==> src/rtl/div_sched.sv <==
// div_sched: round-robin scheduler sharing one iterative signed divider between X and Y channels
module div_sched #(
  parameter int WIDTH   = 79,
  parameter int TIMEOUT = 255
) (
  input  logic             clk,
  input  logic             reset,
  input  logic             x_valid,
  input  logic [WIDTH-1:0] x_dividend,
  input  logic [WIDTH-1:0] x_divisor,
  output logic             x_ready,
  input  logic             y_valid,
  input  logic [WIDTH-1:0] y_dividend,
  input  logic [WIDTH-1:0] y_divisor,
  output logic             y_ready,
  output logic             x_done,
  output logic [WIDTH-1:0] x_quot,
  output logic             x_err,
  output logic             y_done,
  output logic [WIDTH-1:0] y_quot,
  output logic             y_err,
  output logic             div_start,
  output logic [WIDTH-1:0] div_dividend,
  output logic [WIDTH-1:0] div_divisor,
  output logic             div_sign,
  input  logic [WIDTH-1:0] div_quotient,
  input  logic             div_ready
);
  localparam int CW = $clog2(TIMEOUT + 1);
  localparam logic [CW-1:0] TMAX = CW'(TIMEOUT);
  typedef enum logic [1:0] {IDLE, START, WAIT} state_t;
  state_t state, state_nx;
  logic [CW-1:0] cnt;
  logic prio, owner, grant_x, xfer, sel, div0, capture, abort, fin_x, fin_y, fin_err;
  logic [WIDTH-1:0] a, b, sat, fin_q;
  assign div_sign = 1'b1;
  always_comb begin
    grant_x  = x_valid & (~y_valid | ~prio);
    x_ready  = ~reset & (state == IDLE) & grant_x;
    y_ready  = ~reset & (state == IDLE) & y_valid & ~grant_x;
    xfer     = x_ready | y_ready;
    sel      = y_ready;
    a        = sel ? y_dividend : x_dividend;
    b        = sel ? y_divisor : x_divisor;
    div0     = b == '0;
    sat      = a[WIDTH-1] ? {1'b1, {(WIDTH-1){1'b0}}} : (a == '0 ? '0 : {1'b0, {(WIDTH-1){1'b1}}});
    // the first WAIT cycle (cnt==0) never captures, so a ready left over from the last op is skipped
    capture  = (state == WAIT) & (cnt != '0) & div_ready;
    abort    = (state == WAIT) & ~capture & (cnt == TMAX);
    fin_x    = (xfer & div0 & ~sel) | ((capture | abort) & ~owner);
    fin_y    = (xfer & div0 & sel) | ((capture | abort) & owner);
    fin_q    = xfer ? sat : (capture ? div_quotient : '0);
    fin_err  = xfer | abort;
    state_nx = (state == START) ? WAIT :
               (xfer & ~div0) ? START :
               (capture | abort) ? IDLE : state;
  end
  always_ff @(posedge clk) begin
    if (reset) begin
      state        <= IDLE;
      cnt          <= '0;
      prio         <= 1'b0;
      owner        <= 1'b0;
      div_start    <= 1'b0;
      div_dividend <= '0;
      div_divisor  <= '0;
      x_done       <= 1'b0;
      x_quot       <= '0;
      x_err        <= 1'b0;
      y_done       <= 1'b0;
      y_quot       <= '0;
      y_err        <= 1'b0;
    end else begin
      state     <= state_nx;
      cnt       <= (state == WAIT) ? cnt + 1'b1 : '0;
      div_start <= xfer & ~div0;
      x_done    <= fin_x;
      y_done    <= fin_y;
      if (xfer & x_valid & y_valid) prio <= ~sel;
      if (xfer & ~div0) begin
        owner        <= sel;
        div_dividend <= a;
        div_divisor  <= b;
      end
      if (fin_x) begin
        x_quot <= fin_q;
        x_err  <= fin_err;
      end
      if (fin_y) begin
        y_quot <= fin_q;
        y_err  <= fin_err;
      end
    end
  end
endmodule

==> config.mk <==
export PLATFORM = ihp-sg13g2
export DESIGN_NAME = div_sched
export DESIGN_NICKNAME = d
export VERILOG_FILES = /design/src/rtl/div_sched.sv
export SDC_FILE = /design/constraint.sdc
export NUM_CORES = 1
export LEC_CHECK = 0
export BUFFER_PORTS_ARGS = -buffer_cell sg13g2_buf_2
export CORE_MARGIN = 17
export CORE_UTILIZATION = 51
export DETAILED_ROUTE_END_ITERATION = 10
export MAX_ROUTING_LAYER = Metal4
export PLACE_DENSITY = 0.83
export SYNTH_ARGS = -nofsm -noshare
export SYNTH_HDL_FRONTEND = slang
export SYNTH_SLANG_ARGS = --single-unit
==> constraint.sdc <==
create_clock -name clk -period 2.6 [get_ports clk]
set_input_delay 0.65 -clock clk [delete_from_list [all_inputs] [get_ports clk]]
set_output_delay 0.65 -clock clk [all_outputs]
set_load 0.03 [all_outputs]
==> results of run 1 <==
## cells in the final DEF, fill, tap and decap left out
master | netlist | final
inv_1 | 5 | 5
a21o_1 | 1 | 1
a21o_2 | 1 | 1
buf_2 | 27 | 755
nand4_1 | 15 | 15
nor2b_2 | 1 | 1
buf_16 | 12 | 48
and2_1 | 80 | 80
and3_1 | 3 | 3
mux2_1 | 159 | 159
inv_8 | 2 | 2
tiehi | 1 | 334
dfrbpq_1 | 333 | 333
buf_1 | 76 | 200
a221oi_1 | 80 | 80
nand3b_1 | 1 | 1
nor2_1 | 103 | 103
nor4_1 | 74 | 74
nand2b_1 | 4 | 4
nand2_1 | 403 | 403
nand2b_2 | 1 | 1
and4_1 | 2 | 2
a21oi_1 | 238 | 238
nor3_2 | 1 | 1
xor2_1 | 3 | 3
nor3_1 | 12 | 12
xnor2_1 | 5 | 5
or2_1 | 3 | 3
nand3_1 | 8 | 8
o21ai_1 | 84 | 84
nor2b_1 | 3 | 3
buf_8 | 26 | 31
a22oi_1 | 3 | 3
buf_4 | 22 | 15
or4_1 | 4 | 4
## flip-flops by register name, summed over array words and instances (netlist names)
name,flops
state,2
prio,1
x_quot,79
owner,1
x_err,1
x_done,1
div_dividend,79
y_done,1
div_divisor,79
cnt,8
y_err,1
div_start,1
y_quot,79
## repair_timing
item                                   in CTS  in global routing
setup endpoints to repair                   0                 17
setup buffers                               0                  2
endpoints found under the hold margin       0                  0
## logic make-up after synthesis
| group | Yosys count | synth area share |
|---|---|---|
| simple gates | 718 | 0.184 |
| xor+xnor | 8 | 0.00367 |
| other cells | 1 | 0.000230 |
| flops | 333 | 0.516 |
| compound gates | 407 | 0.131 |
| mux | 159 | 0.0912 |
| buf+inv | 170 | 0.0739 |
## power groups by stage
stage / Clock, W / Sequential, W / Combinational (W)
2_1_floorplan: 0 / 0.00742 / 0.000630
3_3_place_gp: 0 / 0.00728 / 0.00128
3_5_place_dp: 0 / 0.00728 / 0.00131
4_1_cts: 0.00449 / 0.00723 / 0.00131
5_1_grt: 0.00468 / 0.00724 / 0.00144
6_report: 0.00448 / 0.00723 / 0.00135
## worst register-to-register path, stage by stage (launching register included)
cell      delay (ns)
dfrbpq_1        0.22
nor3_2          0.15
nand3_1         0.11
buf_4           0.14
inv_8           0.06
nand4_1         0.16
a221oi_1        0.20
buf_2           0.13
a21o_2          0.15
buf_8           0.11
inv_8           0.04
buf_4           0.08
buf_1           0.13
buf_1           0.17
nand2_1         0.07
a21oi_1         0.08
## final cells by class
type	count	area, µm²
repair buffers	991	9010
tie cells	334	2420
clock buffers	58	2410
fillers	2712	17900
inverters	7	63.5
multi-input cells	1292	13000
flip-flops and latches	333	16300
## metrics by stage
stage	power, W	worst slack [ns]	utilization	cells	hold WS, ns
global placement	0.00855	-0.115	0.667	2952	0.285
floorplan	0.00805	0.478	-	2129	0.291
global route	0.0133	0.0614	0.707	3015	0.308
detailed placement	0.00859	-0.223	0.667	2955	0.289
finish	0.0131	0.227	0.707	3015	0.297
CTS	0.0130	0.0987	0.707	3013	0.298
## routing by layer
metal | up-vias | track usage | wire [µm]
Metal1 | 8646 | - | -
Metal2 | 8631 | 0.374 | 48400
Metal3 | 863 | 0.239 | 43200
Metal4 | 0 | 0.0155 | 7050
Metal5 | - | - | 0
## worst max path at each step
stage	start	end	slack, ns	cells past startpoint
3_5_place_dp	y_divisor[13]	div_divisor[57]$_SDFFE_PP0P_	-0.22	14
4_1_cts	y_divisor[13]	div_divisor[73]$_SDFFE_PP0P_	0.1	14
3_3_place_gp	y_divisor[13]	div_dividend[42]$_SDFFE_PP0P_	-0.12	12
5_1_grt	y_divisor[13]	div_divisor[73]$_SDFFE_PP0P_	0.06	15
2_1_floorplan	reset	y_ready	0.48	8
6_report	y_divisor[13]	div_divisor[73]$_SDFFE_PP0P_	0.23	15
==> impl_results.md, run 1 <==
* # hold bufs at CTS at 0
* Fmax at between 400 and 500 MHz
* LEAKAGE at about 1400 nW
* Total GRT Usage at 0.212
* Dpl hpwl at 83800 µm
* DRC at 0
* Fin nets at around 3400
* Vias at roughly 18000
* Via density at 6.02
* Clock network fraction of total power at 0.343
* Std-Cell Rows at 65
* Finished Cell Area at roughly 0.043 mm²
* Worst EP required at between 2 and 3 ns
* Period utilization at 0.913
* Final Hold Viols at 0
* Min cycle time layout at about 2.4 ns
* Min-Delay Path Depth at 2
* Worst-Margin Slew at roughly 0.4 ns
* Core outline area at slightly above 0.06 mm²
* Max-fanout violation count at 0
* Sequential share of power at 0.554
* Largest net degree at the start of global routing at 9
* Flop2flop setup slack at roughly 0.5 ns
* Top-Level Pins at ~720
* Final WL at roughly 99000 µm
* Die width at around 280 µm
* Hold EP: div_dividend[66]$_SDFFE_PP0P_
* Fraction of layout cells with a size suffix above 1 at 0.284
* RR Endpoint: div_divisor[73]$_SDFFE_PP0P_
* Power share of the combinational group at 0.103
* Clk buf depth at 3
* Area growth syn-to-layout at 36.6%
* Commonest cells post-synth: nand2_1, dfrbpq_1, a21oi_1, mux2_1, nor2_1
* Post-Syn Area at around 0.032 mm²
* DIE AREA at roughly 0.080 mm²
* Crit start category: primary input
* Cells after Synth at between 1500 and 2000
* Int Pwr at roughly 0.011 W
* Clock net sink count at ~330
* Top-area cell type share of the netlist area at 0.516
* R2R cell count at 15
* CTS HTree Levels at 3
* Count leader, synth: nand2_1
* Arrival @ worst endpoint at roughly 2.6 ns
* Setup tns final at 0 ns
* Peak supply drop at roughly 0.011 V
* Post-cts resize count at 0
* # diodes at 0
* Slowest cell delay on critical path at ~0.24 ns
* Unique masters post-synth at 35
* Max Cap Viol at 0
* Sw Pwr at around 0.0024 W
* Seq/Total Area, Yosys at 0.516
* Area contributors post-synth: dfrbpq_1, nand2_1, mux2_1
* Power Density at about 300 mW/mm²
* # Taps at 0
* Antenna violations before repair at 0
* CP endpoint kind: flip-flop
* Most common cell on crit path: buf_1
* Worst r2r src: state[0]$_SDFFE_PP0P_
* Critical path buffer and inverter count at 8
* Synth Warn # at 1
* CTS clk-pin slew, worst paths at around 0.030 ns
* Post-DP Area at a little over 0.04 mm²
* Vias in the first global route at about 18000
* Cell family with most CP delay: buffers and inverters
* Max-Slew Margin vs Limit at 0.841
* Wire length per cell at 32.7 µm
* Critical Path Fanout Max at 8
* #FFs+latches synth at approximately 330
* Predominant post-synthesis flop cell: dfrbpq_1
* Final Setup Violations at 0
* CP Class: in -> reg
* Antenna Violating Nets Remaining at 0
* Initial Util at 0.518
* Total grt overflow at 0
* Clk Latency, worst-skew pair at between 0.3 and 0.4 ns
* Iteration-0 DRC Markers at 1505
* Switching part of the total at 0.184
* CP max-delay cell: nor4_1
* CTS root buf: buf_8
* CP cell instances: buf_2 -> nor4_1 -> buf_1 -> and3_1 -> nand4_1 -> a221oi_1 -> buf_2 -> a21o_2 -> buf_8 -> inv_8 -> buf_4 -> buf_1 -> buf_1 -> nand2_1 -> a21oi_1
* Initial DRT Pass Iterations at 5
* TritonCTS clock tree: built
* Hold path start: div_dividend[66]$_SDFFE_PP0P_
* CTS Buf Count at 51
* Final Max Tran Viols at 0
* Chip height at ~280 µm
* Placer Congestion at 0.949
* IO Port Bufs at around 720
* First-pass GRT wire length at about 140000 µm
* Mean Syn Cell Area at ~18 µm²
* Worst Clk Skew at roughly 0.016 ns
* Yosys top cell by area: dfrbpq_1
* RSZ-0062 raised after global routing: false
* Outcome: finished, final reports clean
* Hold WC Path Type: reg -> reg
Note: power is estimated with default switching activity, not from simulation.
==> inputs of run 2 (changes only) <==
- RECOVER_POWER: unset -> 25
==> run 2 against run 1 <==
Clock power about the same. Largest cell class unchanged. Global-route usage unchanged. Sequential power about the same.
==> impl_results.md, run 2 (synthesis results as in run 1) <==
* Clk Latency, worst-skew pair at 0.32 ns (was 0.33 ns)
* LEAKAGE at 1440 nW (was 1450 nW)
* Power Density at 304 mW/mm² (was 302 mW/mm²)
* Final Max Tran Viols at 0 (unchanged)
* Arrival @ worst endpoint at 2.55 ns (was 2.57 ns)
* Period utilization at 0.907 (was 0.913)
* Placer Congestion at 0.949 (unchanged)
* Clk buf depth at 3 (unchanged)
* Critical Path Fanout Max at 8 (unchanged)
* Initial DRT Pass Iterations at 5 (unchanged)
* Fmax at 424 MHz (was 421 MHz)
* Crit start category: primary input (unchanged)
* CTS Buf Count at 51 (unchanged)
* Initial Util at 0.518 (unchanged)
* RSZ-0062 raised after global routing: false (unchanged)
* Most frequent cells in the layout: buf_2, nand2_1, buf_1, tiehi, dfrbpq_1 (was buf_2, nand2_1, tiehi, dfrbpq_1, a21oi_1)
* First-pass GRT wire length at 141000 µm (unchanged)
* Antenna Violating Nets Remaining at 0 (unchanged)
* Largest net degree at the start of global routing at 9 (unchanged)
* Min cycle time layout at 2.36 ns (was 2.37 ns)
* CTS HTree Levels at 3 (unchanged)
* Final Setup Violations at 0 (unchanged)
* Setup WS post-layout at 0.242 ns (was 0.227 ns)
* CP Class: in -> reg (unchanged)
* Fraction of layout cells with a size suffix above 1 at 0.232 (was 0.284)
* DRC at 0 (unchanged)
* Max Cap Viol at 0 (unchanged)
* Vias in the first global route at 18100 (unchanged)
* # hold bufs at CTS at 0 (unchanged)
* Finished Core Util at 0.702 (was 0.707)
* Vias at 18100 (about the same)
* Std-Cell Rows at 65 (unchanged)
* Final Hold Viols at 0 (unchanged)
* # Taps at 0 (unchanged)
* Peak supply drop at 0.0117 V (was 0.0114 V)
* Area growth syn-to-layout at 35.7% (was 36.6%)
* TritonCTS clock tree: built (unchanged)
* Fin nets at 3410 (unchanged)
* Final WL at 98600 µm (was 98700 µm)
* Worst-Margin Slew at 0.370 ns (was 0.398 ns)
* Dpl hpwl at 83800 µm (unchanged)
* Iteration-0 DRC Markers at 1489 (was 1505)
* Core outline area at 0.0611 mm² (unchanged)
* Outcome: finished, final reports clean (unchanged)
* Chip height at 283 µm (unchanged)
* Max-Slew Margin vs Limit at 0.852 (was 0.841)
* Area of the multi-input gates at 0.0130 mm² (unchanged)
* Worst EP required at 2.80 ns (about the same)
* Max-fanout violation count at 0 (unchanged)
* Wire length per cell at 32.7 µm (about the same)
* Hold WC Path Type: reg -> reg (unchanged)
* Worst Clk Skew at 0.0143 ns (was 0.0162 ns)
* IO Port Bufs at 722 (unchanged)
* Clock net sink count at 333 (unchanged)
* Commonest non-fill, non-tap cell in the layout: buf_2 (unchanged)
* # diodes at 0 (unchanged)
* Total GRT Usage at 0.212 (unchanged)
* CTS root buf: buf_8 (unchanged)
* CTS clk-pin slew, worst paths at 0.03 ns (about the same)
* Total Power at 0.0130 W (was 0.0131 W)
* CP endpoint kind: flip-flop (unchanged)
* Setup Slack @ Placement at -0.223 ns (unchanged)
* Total grt overflow at 0 (unchanged)
* DIE AREA at 0.0801 mm² (unchanged)
* Via density at 6.00 (was 6.02)
* Setup tns final at 0 ns (unchanged)
* Top-Level Pins at 724 (unchanged)
* Sequential cell area at 0.0163 mm² (unchanged)
* Die width at 283 µm (unchanged)
* Antenna violations before repair at 0 (unchanged)
* # fillers at 2803 (was 2712)
* WHS at 0.295 ns (was 0.297 ns)
[run 2: changes by cell type in the layout (fill, tap and decap cells not counted)]
| cell | previous run | this run |
|---|---|---|
| buf_1 | 200 | 355 |
| buf_2 | 755 | 600 |
[run 2: repair_timing]
item                                    in CTS  in global routing
endpoints found under the setup margin       0                 17
gates resized for setup                      0                  0
setup buffers                                0                  2
[run 2: worst max-delay path: stages]
cell and delay (ns):
buf_2 0.07, nor4_1 0.24, buf_1 0.14, and3_1 0.13
nand4_1 0.18, a221oi_1 0.20, buf_2 0.13, a21o_2 0.15
buf_8 0.11, inv_8 0.04, buf_4 0.08, buf_1 0.13
buf_1 0.17, nand2_1 0.07, a21oi_1 0.08
[run 2: path summary, 6_finish.rpt]
check,from,slack (ns),to,cells past startpoint
setup / recovery,y_divisor[13],0.24,div_divisor[73]$_SDFFE_PP0P_,15
hold / removal,div_divisor[35]$_SDFFE_PP0P_,0.30,div_divisor[35]$_SDFFE_PP0P_,2
setup reg to reg,state[0]$_SDFFE_PP0P_,0.50,div_divisor[73]$_SDFFE_PP0P_,15
hold reg to reg,div_divisor[35]$_SDFFE_PP0P_,0.30,div_divisor[35]$_SDFFE_PP0P_,2
[run 2: area by class of cell]
cell class	instances	area share
flip-flops and latches	333	0.380
clock buffers	58	0.0562
tie cells	334	0.0565
inverters	7	0.00148
multi-input cells	1292	0.302
repair buffers	991	0.204
[run 2: per-stage QoR]
step | cells | cell area, µm²
floorplan | 2129 | 34000
global placement | 2952 | 40700
detailed placement | 2955 | 40800
global route | 3015 | 42900
finish | 3015 | 42900
CTS | 3013 | 43200
[run 2: power breakdown]
group | switching, W | internal, W | total (W)
sequential | 0.0000654 | 0.00716 | 0.00723
combinational | 0.000805 | 0.000520 | 0.00133
clock | 0.00153 | 0.00295 | 0.00448
[run 2: layer usage]
layer,part of all wire,track usage,wire (µm)
Metal2,0.49,0.374,48600
Metal3,0.44,0.239,43200
Metal4,0.069,0.0155,6760
Metal5,0,-,0
==> inputs of run 3 (changes only) <==
- CORE_ASPECT_RATIO: unset -> 1.4
==> run 3 against run 2 <==
Hold slack worse by 0.0040 ns. Fmax decreased by 0.74%. Setup slack got worse by 0.018 ns. Combinational power barely moved. First-iteration DRC count is 7.3% lower.
==> impl_results.md, run 3 (synthesis results as in run 1) <==
* CP endpoint kind: flip-flop (unchanged)
* Most frequent cells in the layout: buf_2, nand2_1, buf_1, tiehi, dfrbpq_1 (unchanged)
* Cell family with most CP delay: simple AND/OR/NAND/NOR gates (was buffers and inverters)
* Max-Slew Margin vs Limit at 0.724 (was 0.852)
* DRC at 0 (unchanged)
* Final Setup Violations at 0 (unchanged)
* Slowest cell delay on critical path at 0.31 ns (was 0.24 ns)
* Chip height at 329 µm (was 283 µm)
* Total GRT Usage at 0.211 (was 0.212)
* Clk buf depth at 3 (unchanged)
* CP max-delay cell: nor4_1 (unchanged)
* # diodes at 0 (unchanged)
* Crit path launch: x_dividend[76] (was y_divisor[13])
* Dpl hpwl at 83300 µm (was 83800 µm)
* Final Max Tran Viols at 0 (unchanged)
* Hold WC Path Type: reg -> reg (unchanged)
* # fillers at 2832 (was 2803)
* RSZ-0062 raised after global routing: false (unchanged)
* Total grt overflow at 0 (unchanged)
* Vias at 18300 (was 18100)
* # hold bufs at CTS at 0 (unchanged)
* Worst-Margin Slew at 0.693 ns (was 0.370 ns)
* R2R cell count at 11 (was 15)
* Clk Latency, worst-skew pair at 0.28 ns (was 0.32 ns)
* Fmax at 421 MHz (was 424 MHz)
* Peak supply drop at 0.00440 V (was 0.0117 V)
* Power Density at 310 mW/mm² (was 304 mW/mm²)
* Antenna violations before repair at 0 (unchanged)
* TritonCTS clock tree: built (unchanged)
* Worst r2r src: state[1]$_SDFFE_PP0P_ (was state[0]$_SDFFE_PP0P_)
* Post-cts resize count at 0 (unchanged)
* Worst EP required at 2.74 ns (was 2.80 ns)
* Arrival @ worst endpoint at 2.51 ns (was 2.55 ns)
* WP depth at 11 (was 15)
* Wire length per cell at 32.8 µm (was 32.7 µm)
* CTS Buf Count at 51 (unchanged)
* Iteration-0 DRC Markers at 1381 (was 1489)
* Clock net sink count at 333 (unchanged)
* DIE AREA at 0.0803 mm² (was 0.0801 mm²)
* Top-Level Pins at 724 (unchanged)
* Most common cell on crit path: buf_2 (was buf_1)
* Setup Slack @ Placement at -0.0538 ns (was -0.223 ns)
* CTS HTree Levels at 3 (unchanged)
* Fraction of layout cells with a size suffix above 1 at 0.230 (was 0.232)
* Setup WS post-layout at 0.225 ns (was 0.242 ns)
* Vias in the first global route at 18200 (was 18100)
* Initial DRT Pass Iterations at 5 (unchanged)
* CTS root buf: buf_16 (was buf_8)
* Setup bufs post-CTS at 0 (unchanged)
* Outcome: finished, final reports clean (unchanged)
* Std-Cell Rows at 77 (was 65)
* # Taps at 0 (unchanged)
* Min cycle time layout at 2.38 ns (was 2.36 ns)
* Final Hold Viols at 0 (unchanged)
* WHS at 0.291 ns (was 0.295 ns)
* Crit start category: primary input (unchanged)
* Die width at 244 µm (was 283 µm)
* Critical Path Fanout Max at 8 (unchanged)
* Antenna Violating Nets Remaining at 0 (unchanged)
* CP Class: in -> reg (unchanged)
* CP cell instances: buf_2 -> nor4_1 -> nand4_1 -> nor2_1 -> a22oi_1 -> o21ai_1 -> buf_8 -> buf_2 -> buf_1 -> and2_1 -> a221oi_1 (was buf_2 -> nor4_1 -> buf_1 -> and3_1 -> nand4_1 -> a221oi_1 -> buf_2 -> a21o_2 -> buf_8 -> inv_8 -> buf_4 -> buf_1 -> buf_1 -> nand2_1 -> a21oi_1)
* Placer Congestion at 0.879 (was 0.949)
* Final WL at 98900 µm (was 98600 µm)
* Commonest non-fill, non-tap cell in the layout: buf_2 (unchanged)
* Period utilization at 0.914 (was 0.907)
* RR Endpoint: x_quot[15]$_SDFFE_PP0P_ (was div_divisor[73]$_SDFFE_PP0P_)
* Core outline area at 0.0611 mm² (about the same)
* Critical path buffer and inverter count at 4 (was 8)
* Flop2flop setup slack at 0.51 ns (was 0.50 ns)
* CP endpoint: x_quot[15]$_SDFFE_PP0P_ (was div_divisor[73]$_SDFFE_PP0P_)
* Fin nets at 3406 (was 3410)
* IO Port Bufs at 722 (unchanged)
* CTS clk-pin slew, worst paths at 0.02 ns (was 0.03 ns)
* Area growth syn-to-layout at 36.1% (was 35.7%)
* First-pass GRT wire length at 141000 µm (about the same)
* LEAKAGE at 1420 nW (was 1440 nW)
* Max Cap Viol at 0 (unchanged)
* Largest net degree at the start of global routing at 9 (unchanged)
* Max-fanout violation count at 0 (unchanged)
* Initial Util at 0.518 (about the same)
* Worst Clk Skew at 0.00458 ns (was 0.0143 ns)
* Setup tns final at 0 ns (unchanged)
* Via density at 6.09 (was 6.00)
## run 3: cell type report
class / count / area, µm² / share of cell area
flip-flops and latches: 333 / 16300 / 0.379
multi-input cells: 1292 / 13000 / 0.301
repair buffers: 987 / 8650 / 0.201
clock buffers: 58 / 2610 / 0.0606
tie cells: 334 / 2420 / 0.0563
inverters: 7 / 63.5 / 0.00148
## run 3: metal layers
metal | part of all wire | vias up | wire length (µm) | GRT usage
Metal5 | 0 | - | 0 | -
Metal4 | 0.056 | 0 | 5540 | 0.00830
Metal3 | 0.46 | 881 | 45700 | 0.246
Metal2 | 0.48 | 8771 | 47700 | 0.369
Metal1 | - | 8676 | - | -
## run 3: worst min-delay path, cell delays in order, from the launching register on
cell	delay, ns
dfrbpq_1	0.17
nand2_1	0.03
a21oi_1	0.05
## run 3: power breakdown
| group | internal (W) | total [W] | switching [W] |
|---|---|---|---|
| Combinational | 0.000522 | 0.00133 | 0.000804 |
| Clock | 0.00321 | 0.00481 | 0.00160 |
| Sequential | 0.00716 | 0.00722 | 0.0000600 |
## run 3: metrics by stage
stage | util | instances | power [W] | area (µm²)
after floorplan | - | 2129 | 0.00805 | 34000
after global placement | 0.666 | 2951 | 0.00854 | 40700
after detailed placement | 0.667 | 2953 | 0.00858 | 40700
after CTS | 0.709 | 3011 | 0.0133 | 43300
after global routing | 0.705 | 3011 | 0.0136 | 43000
final | 0.705 | 3011 | 0.0134 | 43000
## run 3: worst min path at each step
stage / to / cells after the start / slack, ns / from
final: div_dividend[21]$_SDFFE_PP0P_ / 2 / 0.29 / div_dividend[21]$_SDFFE_PP0P_
after floorplan: owner$_SDFFE_PP0P_ / 2 / 0.29 / owner$_SDFFE_PP0P_
after global routing: div_divisor[71]$_SDFFE_PP0P_ / 2 / 0.30 / div_divisor[71]$_SDFFE_PP0P_
after global placement: div_dividend[65]$_SDFFE_PP0P_ / 2 / 0.29 / div_dividend[65]$_SDFFE_PP0P_
after CTS: div_dividend[21]$_SDFFE_PP0P_ / 2 / 0.30 / div_dividend[21]$_SDFFE_PP0P_
after detailed placement: div_dividend[21]$_SDFFE_PP0P_ / 2 / 0.29 / div_dividend[21]$_SDFFE_PP0P_
